File: src/rtl/axi_read_burst_splitter_mid.sv
// axi_read_burst_splitter_mid
// Read-command front end: splits one linear read command into AXI4 INCR
// bursts that respect the 4KB boundary and MAX_BURST, caps the number of
// in-flight bursts, and passes R data through with a command-level last flag.
module axi_read_burst_splitter_mid #(
    parameter int unsigned ADDR_W          = 64,
    parameter int unsigned DATA_W          = 512,
    parameter int unsigned ID_W            = 1,
    parameter int unsigned MAX_BURST       = 64,
    parameter int unsigned MAX_OUTSTANDING = 8
) (
    input  logic              ap_clk,
    input  logic              areset,
    // command side
    input  logic              cmd_valid,
    output logic              cmd_ready,
    input  logic [ADDR_W-1:0] cmd_addr,
    input  logic [31:0]       cmd_beats,
    // AXI AR channel
    output logic [ADDR_W-1:0] m_axi_araddr,
    output logic [7:0]        m_axi_arlen,
    output logic [2:0]        m_axi_arsize,
    output logic [1:0]        m_axi_arburst,
    output logic [3:0]        m_axi_arcache,
    output logic [2:0]        m_axi_arprot,
    output logic [3:0]        m_axi_arqos,
    output logic [3:0]        m_axi_arregion,
    output logic              m_axi_arlock,
    output logic [ID_W-1:0]   m_axi_arid,
    output logic              m_axi_arvalid,
    input  logic              m_axi_arready,
    // AXI R channel
    input  logic [DATA_W-1:0] m_axi_rdata,
    input  logic [1:0]        m_axi_rresp,
    input  logic              m_axi_rlast,
    input  logic [ID_W-1:0]   m_axi_rid,
    input  logic              m_axi_rvalid,
    output logic              m_axi_rready,
    // downstream data stream
    output logic [DATA_W-1:0] data_out,
    output logic              data_valid,
    input  logic              data_ready,
    output logic              data_last,
    output logic              busy,
    output logic              err
);

    localparam int unsigned BPB   = DATA_W / 8;
    localparam int unsigned SIZE  = $clog2(BPB);
    localparam int unsigned OUT_W = $clog2(MAX_OUTSTANDING + 1);

    typedef enum logic [1:0] {
        S_IDLE,
        S_ISSUE,
        S_DRAIN
    } state_t;

    state_t             r_state;
    logic               r_cmd_ready;
    logic               r_arvalid;
    logic [ADDR_W-1:0]  r_araddr;
    logic [7:0]         r_arlen;
    logic [ADDR_W-1:0]  r_addr;
    logic [31:0]        r_remaining;
    logic [31:0]        r_len;
    logic [31:0]        r_beats;
    logic [31:0]        r_beat_cnt;
    logic [OUT_W-1:0]   r_out_cnt;
    logic               r_err;

    logic [31:0]        w_page_off;
    logic [31:0]        w_page_room;
    logic [31:0]        w_len;
    logic               w_cmd_hs;
    logic               w_ar_hs;
    logic               w_r_hs;
    logic               w_r_last_hs;
    logic               w_unused_ok;

    assign w_cmd_hs    = cmd_valid & r_cmd_ready;
    assign w_ar_hs     = r_arvalid & m_axi_arready;
    assign w_r_hs      = m_axi_rvalid & data_ready;
    assign w_r_last_hs = w_r_hs & m_axi_rlast;

    // Beats left before the next 4KB page; the address is beat-aligned so this is exact.
    assign w_page_off  = {20'd0, r_addr[11:0]};
    assign w_page_room = (32'd4096 - w_page_off) >> SIZE;

    // Next burst length: min(remaining, MAX_BURST, beats to page end)
    always_comb begin
        w_len = r_remaining;
        if (w_len > 32'(MAX_BURST)) begin
            w_len = 32'(MAX_BURST);
        end
        if (w_len > w_page_room) begin
            w_len = w_page_room;
        end
    end

    // Command FSM: latch command, present one registered AR at a time, drain
    always_ff @(posedge ap_clk) begin
        if (areset) begin
            r_state     <= S_IDLE;
            r_cmd_ready <= 1'b0;
            r_arvalid   <= 1'b0;
            r_araddr    <= '0;
            r_arlen     <= '0;
            r_addr      <= '0;
            r_remaining <= '0;
            r_len       <= '0;
            r_beats     <= '0;
        end else begin
            case (r_state)
                S_IDLE: begin
                    r_cmd_ready <= 1'b1;
                    if (w_cmd_hs) begin
                        r_addr      <= {cmd_addr[ADDR_W-1:SIZE], {SIZE{1'b0}}};
                        r_remaining <= cmd_beats;
                        r_beats     <= cmd_beats;
                        if (cmd_beats != 32'd0) begin
                            r_state     <= S_ISSUE;
                            r_cmd_ready <= 1'b0;
                        end
                    end
                end
                S_ISSUE: begin
                    // arvalid drops for one cycle after each handshake, so the
                    // outstanding count seen here already includes the last burst.
                    if (r_arvalid) begin
                        if (m_axi_arready) begin
                            r_arvalid   <= 1'b0;
                            r_addr      <= r_addr + (ADDR_W'(r_len) << SIZE);
                            r_remaining <= r_remaining - r_len;
                            if (r_remaining == r_len) begin
                                r_state <= S_DRAIN;
                            end
                        end
                    end else if (r_out_cnt < OUT_W'(MAX_OUTSTANDING)) begin
                        r_arvalid <= 1'b1;
                        r_araddr  <= r_addr;
                        r_arlen   <= 8'(w_len - 32'd1);
                        r_len     <= w_len;
                    end
                end
                S_DRAIN: begin
                    if (r_out_cnt == '0) begin
                        r_state     <= S_IDLE;
                        r_cmd_ready <= 1'b1;
                    end
                end
                default: begin
                    r_state <= S_IDLE;
                end
            endcase
        end
    end

    // Outstanding burst counter: +1 per AR handshake, -1 per rlast handshake
    always_ff @(posedge ap_clk) begin
        if (areset) begin
            r_out_cnt <= '0;
        end else begin
            case ({w_ar_hs, w_r_last_hs})
                2'b10:   r_out_cnt <= r_out_cnt + 1'b1;
                2'b01:   if (r_out_cnt != '0) r_out_cnt <= r_out_cnt - 1'b1;
                default: r_out_cnt <= r_out_cnt;
            endcase
        end
    end

    // Per-command beat counter and sticky error flag, both cleared on accept
    always_ff @(posedge ap_clk) begin
        if (areset) begin
            r_beat_cnt <= '0;
            r_err      <= 1'b0;
        end else if (w_cmd_hs) begin
            r_beat_cnt <= '0;
            r_err      <= 1'b0;
        end else if (w_r_hs) begin
            r_beat_cnt <= r_beat_cnt + 32'd1;
            if (m_axi_rresp != 2'b00) begin
                r_err <= 1'b1;
            end
        end
    end

    assign cmd_ready      = r_cmd_ready;
    assign busy           = (r_state != S_IDLE);
    assign err            = r_err;

    assign m_axi_araddr   = r_araddr;
    assign m_axi_arlen    = r_arlen;
    assign m_axi_arvalid  = r_arvalid;
    assign m_axi_arsize   = 3'(SIZE);
    assign m_axi_arburst  = 2'b01;
    assign m_axi_arcache  = 4'b0011;
    assign m_axi_arprot   = '0;
    assign m_axi_arqos    = '0;
    assign m_axi_arregion = '0;
    assign m_axi_arlock   = 1'b0;
    assign m_axi_arid     = '0;

    assign data_out       = m_axi_rdata;
    assign data_valid     = m_axi_rvalid;
    assign m_axi_rready   = data_ready;
    assign data_last      = m_axi_rvalid & (r_beat_cnt == (r_beats - 32'd1));

    // R id is ignored and the sub-beat address bits are discarded.
    assign w_unused_ok    = ^{m_axi_rid, cmd_addr[SIZE-1:0]};

endmodule

File: config.mk
export PLATFORM = asap7
export DESIGN_NAME = axi_read_burst_splitter_mid
export DESIGN_NICKNAME = d
export VERILOG_FILES = /design/src/rtl/axi_read_burst_splitter_mid.sv
export SDC_FILE = /design/constraint.sdc
export NUM_CORES = 1
export LEC_CHECK = 0
export ABC_AREA = 1
export BUFFER_PORTS_ARGS = -buffer_cell BUFx2_ASAP7_75t_R
export CORE_AREA = 3 3 39.4 39.6
export CORNER = TC
export DETAILED_ROUTE_END_ITERATION = 6
export DIE_AREA = 0 0 42.4 42.6
export MAX_ROUTING_LAYER = M5
export SETUP_SLACK_MARGIN = 50.0
export SYNTH_ARGS = -nofsm -noshare
export SYNTH_HDL_FRONTEND = slang
export SYNTH_SLANG_ARGS = --single-unit
export TNS_END_PERCENT = 5
File: constraint.sdc
# times in ps, capacitances in fF
create_clock -name ap_clk -period 760 [get_ports ap_clk]
set_input_delay 152 -clock ap_clk [delete_from_list [all_inputs] [get_ports ap_clk]]
set_output_delay 152 -clock ap_clk [all_outputs]
set_load 5 [all_outputs]
Word-level counts from Yosys, hierarchy flattened
Cells that the tools add are included.
{ "word_totals": {"mem_bits_ro": 0, "memories": 0, "ram_bits": 0, "ff_bits": 273, "latchBits": 0} }
{ "classes": {"shift": 0, "magnitude_cmp": 3, "mul": 0, "n_mux": 26, "reduce_logical": 17, "bitwise": 6, "add_sub_neg": 8, "n_eq_ne": 13, "n_div": 0} }
{ "op_table": {"columns": ["op", "n"], "rows": [
  ["64-bit 2-to-1 mux", 3],
  ["32-bit 2-to-1 mux", 5],
  ["64-bit case mux with 2 select lines", 1],
  ["64-bit by 38-bit adder with 64-bit output", 1],
  ["32-bit == test", 2],
  ["32-bit case mux with 2 select lines", 1],
  ["32-bit by 1-bit adder with 32-bit output, second input constant", 1],
  ["32-bit by 26-bit greater-than comparator with 1-bit output", 1],
  ["32-bit by 7-bit greater-than comparator with 1-bit output, second input constant", 1],
  ["32-bit nonzero test", 1],
  ["32-bit by 1-bit subtractor with 32-bit output, second input constant", 1],
  ["32-bit subtractor", 1],
  ["2-bit != test, second input constant", 7],
  ["13-bit by 12-bit subtractor with 14-bit output, first input constant", 1],
  ["2-bit 2-to-1 mux", 6],
  ["2-bit nonzero test", 5],
  ["4-bit case mux with 2 select lines", 1],
  ["2-bit AND reduction", 4],
  ["8-bit by 1-bit subtractor with 8-bit output, second input constant", 1],
  ["1-bit 2-to-1 mux", 6],
  ["2-bit case mux with 3 select lines", 1],
  ["6-bit AND reduction", 1],
  ["1-bit bitwise AND", 5],
  ["4-bit by 1-bit adder with 4-bit output, second input constant", 1],
  ["other kinds (13)", 15]
]} }

Depth between registers and ports, before layout
Gate-level depths: netlist of the first run.
{ "depth": {"depth_word": 5, "ltp_mapped": 19} }

Worst setup path before layout of the first run
Ideal clock, no wire load.
{ "synth_path": {"path_type": "reg-to-output", "startpoint": "register r_beats[0]", "endpoint": "output port data_last", "required_ps": 608.0, "slack_ps": 205.5, "arrival_time_ps": 402.5, "path_stages_with_launch": 15, "n_path_buf": 0, "path_cell_list": "DFFHQNx1 -> NAND2x1 -> NOR2x1 -> AND2x2 -> NAND2x1 -> NOR2x1 -> AND3x1 -> NAND2x1 -> NOR2x1 -> INVx1 -> OR4x1 -> XOR2x2 -> NOR3x1 -> NAND3x1 -> NOR3x1"} }
{ "synth_between": {"elab_chain_len": 3} }
{ "synth_rtl": {"columns": ["item", "line_no", "text"], "rows": [
  ["start: declaration", "66", "logic [31:0] r_beats;"],
  ["start signal: assignment", "119", "r_beats <= cmd_beats;"],
  ["32-bit by 1-bit subtractor with 32-bit output", "206", "assign data_last = m_axi_rvalid & (r_beat_cnt == (r_beats - 32'd1));"],
  ["32-bit == test", "206", null],
  ["1-bit bitwise AND", "206", null],
  ["end: declaration", "43", "output logic data_last,"]
]} }
Every way passes these cells.

Final worst setup path of the first run
{ "layout_path": {"startpoint": "register r_beats[6]", "endpoint": "output port data_last"} }
The elaborated chain is that of the path after synthesis.

==> results_dict.tcl, run 1 <==
set metrics [dict create \
    drc_errors 0 \
    ios 1231 \
    dr.pass1.iters 4 \
    rsz0062_at_grt "no" \
    r2r.worst_path.cells 15 \
    synth_top_area_share_pct 25.3 \
    setup_tns_ps 0 \
    multiInputGateArea_um2 142 \
    grt_max_degree 79 \
    root_buffer "BUFx8" \
    synth_common_cells "BUFx2 (631), INVx1 (273), DFFHQNx1 (235)" \
    hold_path.startpoint "m_axi_araddr[63]" \
    die_y_um 42.6 \
    cts_tree "done" \
    status "finished, final reports clean" \
    vias 18300 \
    r2r-end "r_addr[58]" \
    synthTopCellsByArea "DFFHQNx1 (25%), BUFx2 (17%), OA21x2 (8.4%)" \
    dp_hpwl_mm 6.20 \
    yosysSeqAreaShare_pct 25.3 \
    yosysUniqueCellTypes 44 \
    dieArea_um2 1810 \
    insertion_delay_ps 89 \
    rows 134 \
    drv_slew 0 \
    start_util_pct 20.6 \
    drtIter0Drc 259 \
    drive_gt1_share_pct 33.2 \
    min_path_type "reg -> reg" \
    skew_ps 10.7 \
    numCtsBuffers 16 \
    vdd_drop_max_mv 1.60 \
    max_freq_mhz 1460 \
    synth_top_cell_by_area "DFFHQNx1" \
    io_buffers 171 \
    wl_per_cell_um 3.24 \
    ant_nets 0 \
    syn_to_final_growth_pct -5.96 \
    routabilityCongestion 0.593 \
    crit_required_ps 608 \
    hold_buffers 0 \
    regToRegSetupSlack_ps 213 \
    syn_area_per_cell_um2 0.108 \
    drt_wl_total_mm 7.89 \
    postLayoutCoreUtil_pct 19.4 \
    diodes 0 \
    grt_use_total_pct 6.40 \
    clock_sinks 235 \
    drv_cap 0 \
    p_leak_nw 223 \
    finalSetupViolations 0 \
    relSlewSlack_pct 21.2 \
    die_w_um 42.4 \
    cts_buffer_depth 3 \
    hold_viol_final 0 \
    worstMarginPinSlew_ps 252 \
    h-tree-depth 1 \
    synth_cells 2507 \
    p_total_mw 1.12 \
    cp-start-kind "flip-flop" \
    min_period_ps 684 \
    end_kind "output port" \
    synth_most_common_cell "BUFx2" \
    core_area_um2 1310 \
    holdWs_ps 53.2 \
    worstSetupPathType "reg -> out" \
    ys_seq_elements 235 \
    synth_area_um2 271 \
    critPathArrivalTime_ps 532 \
    ff_latch_area_um2 68.5 \
    cp_max_fo 5 \
    yosysWarningCount 1 \
    cts.clk_slew.worst_paths_ps 19 \
    fillers 5622 \
    whs_path_depth 1 \
    grt_pass1_vias 16300 \
    grt_overflow 0 \
    reg2reg_from "r_len[1]" \
    vias_per_cell 7.49 \
    final_nets 2716 \
    async_reset_ff_share_pct 0 \
    synth_ff_type "DFFHQNx1" \
    hold_end "m_axi_araddr[63]" \
    grt_pass1_wl_mm 10.9 \
    min_period_over_period_pct 89.9 \
    power.density_nw_per_um2 4410 \
]
## per-stage QoR
| stage | std cells | setup slack [ps] | cell area, µm² |
|---|---|---|---|
| detailed placement | 2411 | 145 | 248 |
| finish | 2436 | 76.4 | 255 |
| global placement | 2411 | 147 | 248 |
| floorplan | 2533 | 205 | 272 |
| CTS | 2436 | 51.7 | 255 |
| global route | 2436 | 50.5 | 255 |
## critical path, cell delays in order, from the launching register on
cell and delay (ps):
DFFHQNx1 69, AND4x1 45, AND2x2 28, NAND2x1 17
NOR2x2 21, AND3x1 31, NAND2x1 19, NOR2x1 24
INVx1 23, OR4x1 43, XOR2x2 38, NOR3x1 13
NAND3x1 24, NOR3x1 16, BUFx2 29
## where the power goes
group | total [mW] | switching, mW | internal [mW]
Combinational | 0.387 | 0.221 | 0.166
Clock | 0.299 | 0.145 | 0.154
Sequential | 0.436 | 0.0293 | 0.407
Total | 1.12 | 0.395 | 0.727
## worst max path at each step
stage,cells after the start,to,from
after floorplan,14,data_last,r_beats[0]
after detailed placement,15,data_last,r_beats[0]
after CTS,15,data_last,r_beats[1]
final,14,data_last,r_beats[6]
after global routing,14,data_last,r_beats[4]
after global placement,15,data_last,r_beats[0]
## timing repair
| item | in CTS | in global routing |
|---|---|---|
| setup buffers | 1 | 0 |
| resized for setup | 0 | 3 |
| setup endpoints to repair | 1 | 1 |
| pin swaps | 0 | 1 |
## flip-flops by register name, indices dropped and copies added (netlist names)
name	count
r_addr	58
m_axi_arvalid	1
err	1
r_state	2
r_beats	32
r_remaining	32
m_axi_arlen	7
cmd_ready	1
r_beat_cnt	32
r_len	7
m_axi_araddr	58
r_out_cnt	4
## layout make-up
type / count / area share, %
clock buffer: 21 / 2.15
clock inverter: 3 / 0.263
inverter: 285 / 5.04
multi-input combinational: 1342 / 55.8
sequential: 235 / 26.9
tap: 336 / 3.85
tie: 28 / 0.481
timing repair buffer: 186 / 5.51
## cell usage in the layout (no fill, tap or decap), drive strengths merged, types with 62 or more instances in the layout
cell | netlist | final
DFFHQN | 235 | 235
BUF | 643 | 207
NAND2 | 185 | 185
INV | 285 | 287
AO21 | 160 | 160
XOR2 | 74 | 74
AND2 | 62 | 62
NOR2 | 149 | 149
AND3 | 91 | 91
AOI21 | 107 | 107
OA21 | 222 | 222
## metal layers
metal / vias up / global-route usage, % / wire length [µm]
M1: 6729 / - / -
M2: 9528 / 9.85 / 2750
M3: 1001 / 8.46 / 3120
M4: 999 / 4.53 / 1440
M5: 0 / 1.61 / 576
M6: 0 / - / 0
M7: - / - / 0
## cell families (layout without fill, tap and decap cells)
logic type / Yosys count / after routing / share of synthesized area [%]
other: 2 / 28 / 0.0323
adders and majority gates: 4 / 4 / 0.301
and+or+nand+nor: 625 / 625 / 22.5
buffers and inverters: 928 / 495 / 22.2
xor gates and xnor gates: 89 / 89 / 5.27
DFF: 235 / 235 / 25.3
AOI/OAI and AO/OA: 624 / 624 / 24.4
No activity file was read; power rests on OpenSTA's default activity.
==> run 2: changes to the inputs <==
--- a/config.mk
+++ b/config.mk
@@ -11,7 +11,6 @@
 export CORNER = TC
 export DETAILED_ROUTE_END_ITERATION = 6
 export DIE_AREA = 0 0 42.4 42.6
-export MAX_ROUTING_LAYER = M5
 export SETUP_SLACK_MARGIN = 50.0
 export SYNTH_ARGS = -nofsm -noshare
 export SYNTH_HDL_FRONTEND = slang
==> constraint.sdc (replaced) <==
# times in ps, capacitances in fF
create_clock -name ap_clk -period 559 [get_ports ap_clk]
set_input_delay 111.8 -clock ap_clk [delete_from_list [all_inputs] [get_ports ap_clk]]
set_output_delay 111.8 -clock ap_clk [all_outputs]
set_load 5 [all_outputs]
==> run 2 against run 1 <==
Net effect: the flow now finishes with violations (negative setup slack); cell count is 1.1% higher; first-iteration DRC count increased by 30%; final area increased by 1.3%; clock-buffer cell count is 1 higher; utilization increased by 0.25 points; critical endpoint unchanged.
==> results_dict.tcl, run 2 (same netlist as run 1, synthesis figures left out) <==
set metrics [dict create \
    h-tree-depth 1 \
    clock_sinks 235 \
    grt_use_m3_pct 8.43 \
    core_area_um2 1310 \
    die_w_um 42.4 \
    whs_path_depth 3 \
    p_leak_nw 228 \
    p_total_mw 1.56 \
    grt_max_degree 87 \
    p_comb_share_pct 34.3 \
    insertion_delay_ps 90 \
    ios 1231 \
    use_m2_pct 9.60 \
    hold_end "r_addr[30]" \
    grt_overflow 0 \
    finalWorstSetupSlack_ps -20.7 \
    p_seq_share_pct 37.8 \
    max_freq_mhz 1730 \
    drc_errors 0 \
    drv_cap 0 \
    finalSetupViolations 1 \
    drtIter0Drc 336 \
    setup_tns_ps -20.7 \
    crit_required_ps 447 \
    swShare_pct 35.4 \
    p_int_mw 1.01 \
    postLayoutCoreUtil_pct 19.6 \
    grt_pass1_wl_mm 10.9 \
    drive_gt1_share_pct 34.2 \
    worstMarginPinSlew_ps 195 \
    crit_path_top_delay_cell "DFFHQNx1" \
    final_nets 2738 \
    reg2reg_from "r_len[1]" \
    cp_max_fo 4 \
    rows 134 \
    violations "negative setup slack" \
    syn_to_final_growth_pct -4.74 \
    numCtsBuffers 16 \
    start_util_pct 20.6 \
    dp_hpwl_mm 6.22 \
    cp_cell_sequence "NAND2x1 -> NOR2x1 -> BUFx3 -> NAND2x1 -> NOR2x1 -> XOR2x2 -> XOR2x2 -> NOR3x1 -> NAND3x1 -> NOR3x1 -> NAND3x1 -> NOR3x1 -> NAND3x1 -> NOR3x1 -> BUFx3" \
    cp-start-kind "flip-flop" \
    drv_slew 0 \
    critPathArrivalTime_ps 468 \
    end_kind "output port" \
    regToRegSetupSlack_ps 69 \
    r2r-end "r_addr[62]" \
    final_cell_mix "INVx1 (265), DFFHQNx1 (235), OA21x2 (222), BUFx2 (169), NAND2x1 (168)" \
    vdd_drop_max_mv 2.99 \
    rsz0062_at_grt "yes" \
    ant_nets 0 \
    root_buffer "BUFx8" \
    grtUsagem4_pct 3.05 \
    power.share.clock_pct 28.0 \
    layout_commonest_cell "INVx1" \
    p_switching_mw 0.553 \
    wl_per_cell_um 3.21 \
    status "finished, violations left" \
    dp_cells 2423 \
    r2r.worst_path.cells 17 \
    min_period_ps 580 \
    cts_buffer_depth 3 \
    worstSetupPathType "reg -> out" \
    vias 18500 \
    grt_use_total_pct 4.95 \
    final_cells 2462 \
    cts_tree "done" \
    routabilityCongestion 0.547 \
    io_buffers 171 \
    die_y_um 42.6 \
    min_period_over_period_pct 104 \
    power.density_nw_per_um2 6060 \
    skew_ps 9.54 \
    cts.clk_slew.worst_paths_ps 19 \
    grt_pass1_vias 16500 \
    relSlewSlack_pct 39.0 \
    hold_viol_final 0 \
    dieArea_um2 1810 \
    critPathMaxStageDelay_ps 56 \
    worst_path_most_repeated_cell "NOR3x1" \
    min_path_type "in -> reg" \
    dr.pass1.iters 6 \
    grt-busiest-layer "M2" \
    diodes 0 \
    hold_path.startpoint "cmd_addr[30]" \
    vias_per_cell 7.52 \
    drt_wl_total_mm 7.91 \
]
[run 2: worst max-delay path by stage]
stage                from        end  slack, ps
2_1_floorplan  r_beats[0]  data_last         45
3_3_place_gp   r_beats[1]  data_last         33
3_5_place_dp   r_beats[1]  data_last         33
4_1_cts        r_beats[1]  data_last        -26
5_1_grt        r_beats[0]  data_last        -45
6_report       r_beats[1]  data_last        -21
[run 2: worst max-delay path: cells and delay by family (launching register included)]
kind	cells	cell delay, ps
XOR/XNOR	2	64
AND/OR/NAND/NOR	11	206
flip-flops	1	56
buffers and inverters	2	51
[run 2: power groups by stage]
| stage | Combinational [mW] | Sequential [mW] | Clock, mW |
|---|---|---|---|
| 6_report | 0.535 | 0.590 | 0.437 |
| 3_3_place_gp | 0.531 | 0.608 | 0 |
| 2_1_floorplan | 0.625 | 0.599 | 0 |
| 4_1_cts | 0.539 | 0.591 | 0.442 |
| 5_1_grt | 0.564 | 0.592 | 0.459 |
| 3_5_place_dp | 0.533 | 0.608 | 0 |
[run 2: area by class of cell]
cell class                 count  area (µm²)
clock buffer                  22        5.80
multi-input combinational   1342         142
sequential                   235        68.5
timing repair buffer         208        16.3
fill                        5621        1060
inverter                     285        12.9
tap                          336        9.80
clock inverter                 6        1.41
tie                           28        1.22
[run 2: what timing repair did]
action	in CTS	in global routing
hold buffers	0	0
setup buffers	11	0
setup endpoints to repair	1	14
gates resized for setup	5	4
hold endpoints to repair	0	0
pin swaps	6	2
[run 2: layer usage]
layer | wire [µm] | vias to the layer above
M5 | 659 | 426
M7 | 3 | -
M6 | 419 | 32
M4 | 1110 | 700
M3 | 3090 | 1036
M1 | - | 6777
M2 | 2630 | 9550
[run 2: through the flow]
stage | worst slack, ps | hold slack (ps) | area, µm²
4_1_cts | -26.3 | 37.4 | 258
2_1_floorplan | 44.7 | 51.4 | 272
3_5_place_dp | 32.9 | 53.3 | 250
3_3_place_gp | 32.9 | 53.0 | 250
6_report | -20.7 | 42.5 | 258
5_1_grt | -45.2 | 37.6 | 258
==> run 3: changes to the inputs <==
==> constraint.sdc (replaced) <==
# times in ps, capacitances in fF
create_clock -name ap_clk -period 559 [get_ports ap_clk]
set_input_delay 111.8 -clock ap_clk [delete_from_list [all_inputs] [get_ports ap_clk]]
set_output_delay 111.8 -clock ap_clk [all_outputs]
set_load 2 [all_outputs]
==> run 3 against run 2 <==
Net effect: the flow still finishes with violations (negative setup slack); first-iteration DRC count is 13% lower; utilization down 0.10 points; via count increased by 0.16%; global-route usage about the same; clock skew rose by 0.95 ps; setup slack got worse by 2.6 ps; fmax is 0.44% lower; final area is 0.53% lower; wire length decreased by 0.35%; sequential power hardly changed; flip-flop and latch count is the same; clock power shrank 14%; largest power group unchanged.
==> results_dict.tcl, run 3 (same netlist as run 1, synthesis figures left out) <==
set metrics [dict create \
    syn_to_final_growth_pct -5.24 \
    grt_max_degree 80 \
    min_period_over_period_pct 104 \
    worstMarginPinSlew_ps 309 \
    fillers 5576 \
    die_w_um 42.4 \
    drt_wl_total_mm 7.89 \
    violations "negative setup slack" \
    grt_pass1_vias 16400 \
    final_cells 2456 \
    ios 1231 \
    grt_pass1_wl_mm 10.8 \
    diodes 0 \
    relSlewSlack_pct 3.47 \
    wl_m3_mm 3.13 \
    cp_max_fo 5 \
    dp_hpwl_mm 6.19 \
    grt_overflow 0 \
    vdd_drop_max_mv 2.15 \
    cts_tree "done" \
    hold_buffers 0 \
    drive_gt1_share_pct 34.0 \
    pre_cts_ws_ps 34.8 \
    start_util_pct 20.6 \
    core_area_um2 1310 \
    rsz0062_at_grt "yes" \
    cts_buffer_depth 3 \
    end_kind "output port" \
    p_leak_nw 227 \
    min_path_type "in -> reg" \
    skew_ps 10.5 \
    power.density_nw_per_um2 5800 \
    drtIter0Drc 292 \
    clock_sinks 235 \
    h-tree-depth 1 \
    crit_required_ps 447 \
    die_y_um 42.6 \
    wl_per_cell_um 3.21 \
    cp_cell_sequence "NAND2x1 -> NOR2x1 -> BUFx3 -> INVx1 -> NOR2x2 -> BUFx6f -> AND3x1 -> AND2x2 -> NOR2x1 -> XNOR2x2 -> NAND3x1 -> NOR3x1 -> NAND3x1 -> NOR3x1 -> BUFx2" \
    final_cell_mix "INVx1 (265), DFFHQNx1 (235), OA21x2 (222), BUFx2 (172), NAND2x1 (168)" \
    layout_commonest_cell "INVx1" \
    wl_m4_mm 1.06 \
    dieArea_um2 1810 \
    io_buffers 171 \
    critPathArrivalTime_ps 470 \
    status "finished, violations left" \
    min_period_ps 582 \
    crit_path_top_delay_cell "DFFHQNx1" \
    drc_errors 0 \
    holdWs_ps 45.3 \
    cts.clk_slew.worst_paths_ps 20 \
    ant_nets 0 \
    critPathMaxStageDelay_ps 58 \
    routabilityCongestion 0.548 \
    final_nets 2736 \
    finalSetupViolations 1 \
    numCtsBuffers 15 \
    vias_per_cell 7.55 \
    drv_cap 0 \
    rows 134 \
    dp_cells 2421 \
    dr.pass1.iters 4 \
    vias 18600 \
    drv_slew 0 \
    cp-start-kind "flip-flop" \
    hold_viol_final 0 \
    regToRegSetupSlack_ps 66 \
    root_buffer "BUFx8" \
    drt-m2-wl_mm 2.63 \
    worstSetupPathType "reg -> out" \
    stdcell_area_um2 257 \
    grt_use_total_pct 4.92 \
    post_dp_cell_area_um2 250 \
    finalWorstSetupSlack_ps -23.2 \
    max_freq_mhz 1720 \
    insertion_delay_ps 90 \
]
run 3: worst paths after layout:
kind                       to             start  depth (start not counted)
max                 data_last        r_beats[1]                         15
min                r_addr[47]      cmd_addr[47]                          3
max reg2reg        r_addr[58]          r_len[1]                         15
min reg2reg  m_axi_araddr[45]  m_axi_araddr[45]                          1
run 3: stage by stage:
step | TNS, ps | total power, mW | util, %
after floorplan | 0 | 1.14 | -
after global placement | 0 | 1.12 | 19.0
after detailed placement | 0 | 1.12 | 19.0
after CTS | -21.0 | 1.50 | 19.5
after global routing | -41.6 | 1.54 | 19.5
final | -23.2 | 1.49 | 19.5
run 3: repair_timing:
| action | in CTS | in global routing |
|---|---|---|
| cloned | 0 | 0 |
| resized for setup | 6 | 3 |
| setup endpoints to repair | 1 | 6 |
| pin swaps | 7 | 1 |
| setup buffers | 12 | 0 |
run 3: worst max-delay path, delay by kind of cell (launching register included):
family	cells	cell delay [ps]
xor+xnor	1	37
buf+inv	4	88
flops	1	58
simple gates	10	196
run 3: layout make-up:
cell class              count  area (µm²)  area share (%)
clock buffers              19        4.84            1.89
clock inverters             4       0.714           0.278
inverters                 285        12.9            5.02
multi-input cells        1342         142            55.4
flip-flops and latches    235        68.5            26.7
well taps                 336        9.80            3.82
tie cells                  28        1.22           0.477
repair buffers            207        16.4            6.38
run 3: report_power, final:
part           total, mW  switching, mW  internal, mW
combinational      0.520          0.287         0.233
sequential         0.590         0.0379         0.552
clock              0.378          0.192         0.186
total               1.49          0.517         0.971
run 3: layer usage:
metal	vias to the layer above	track usage [%]	share of wire, %
M1	6769	-	-
M2	9593	9.51	33
M3	1045	8.47	40
M4	698	2.95	13
M5	420	1.72	7.8
M6	26	2.65	5.2
M7	-	0.205	0.51
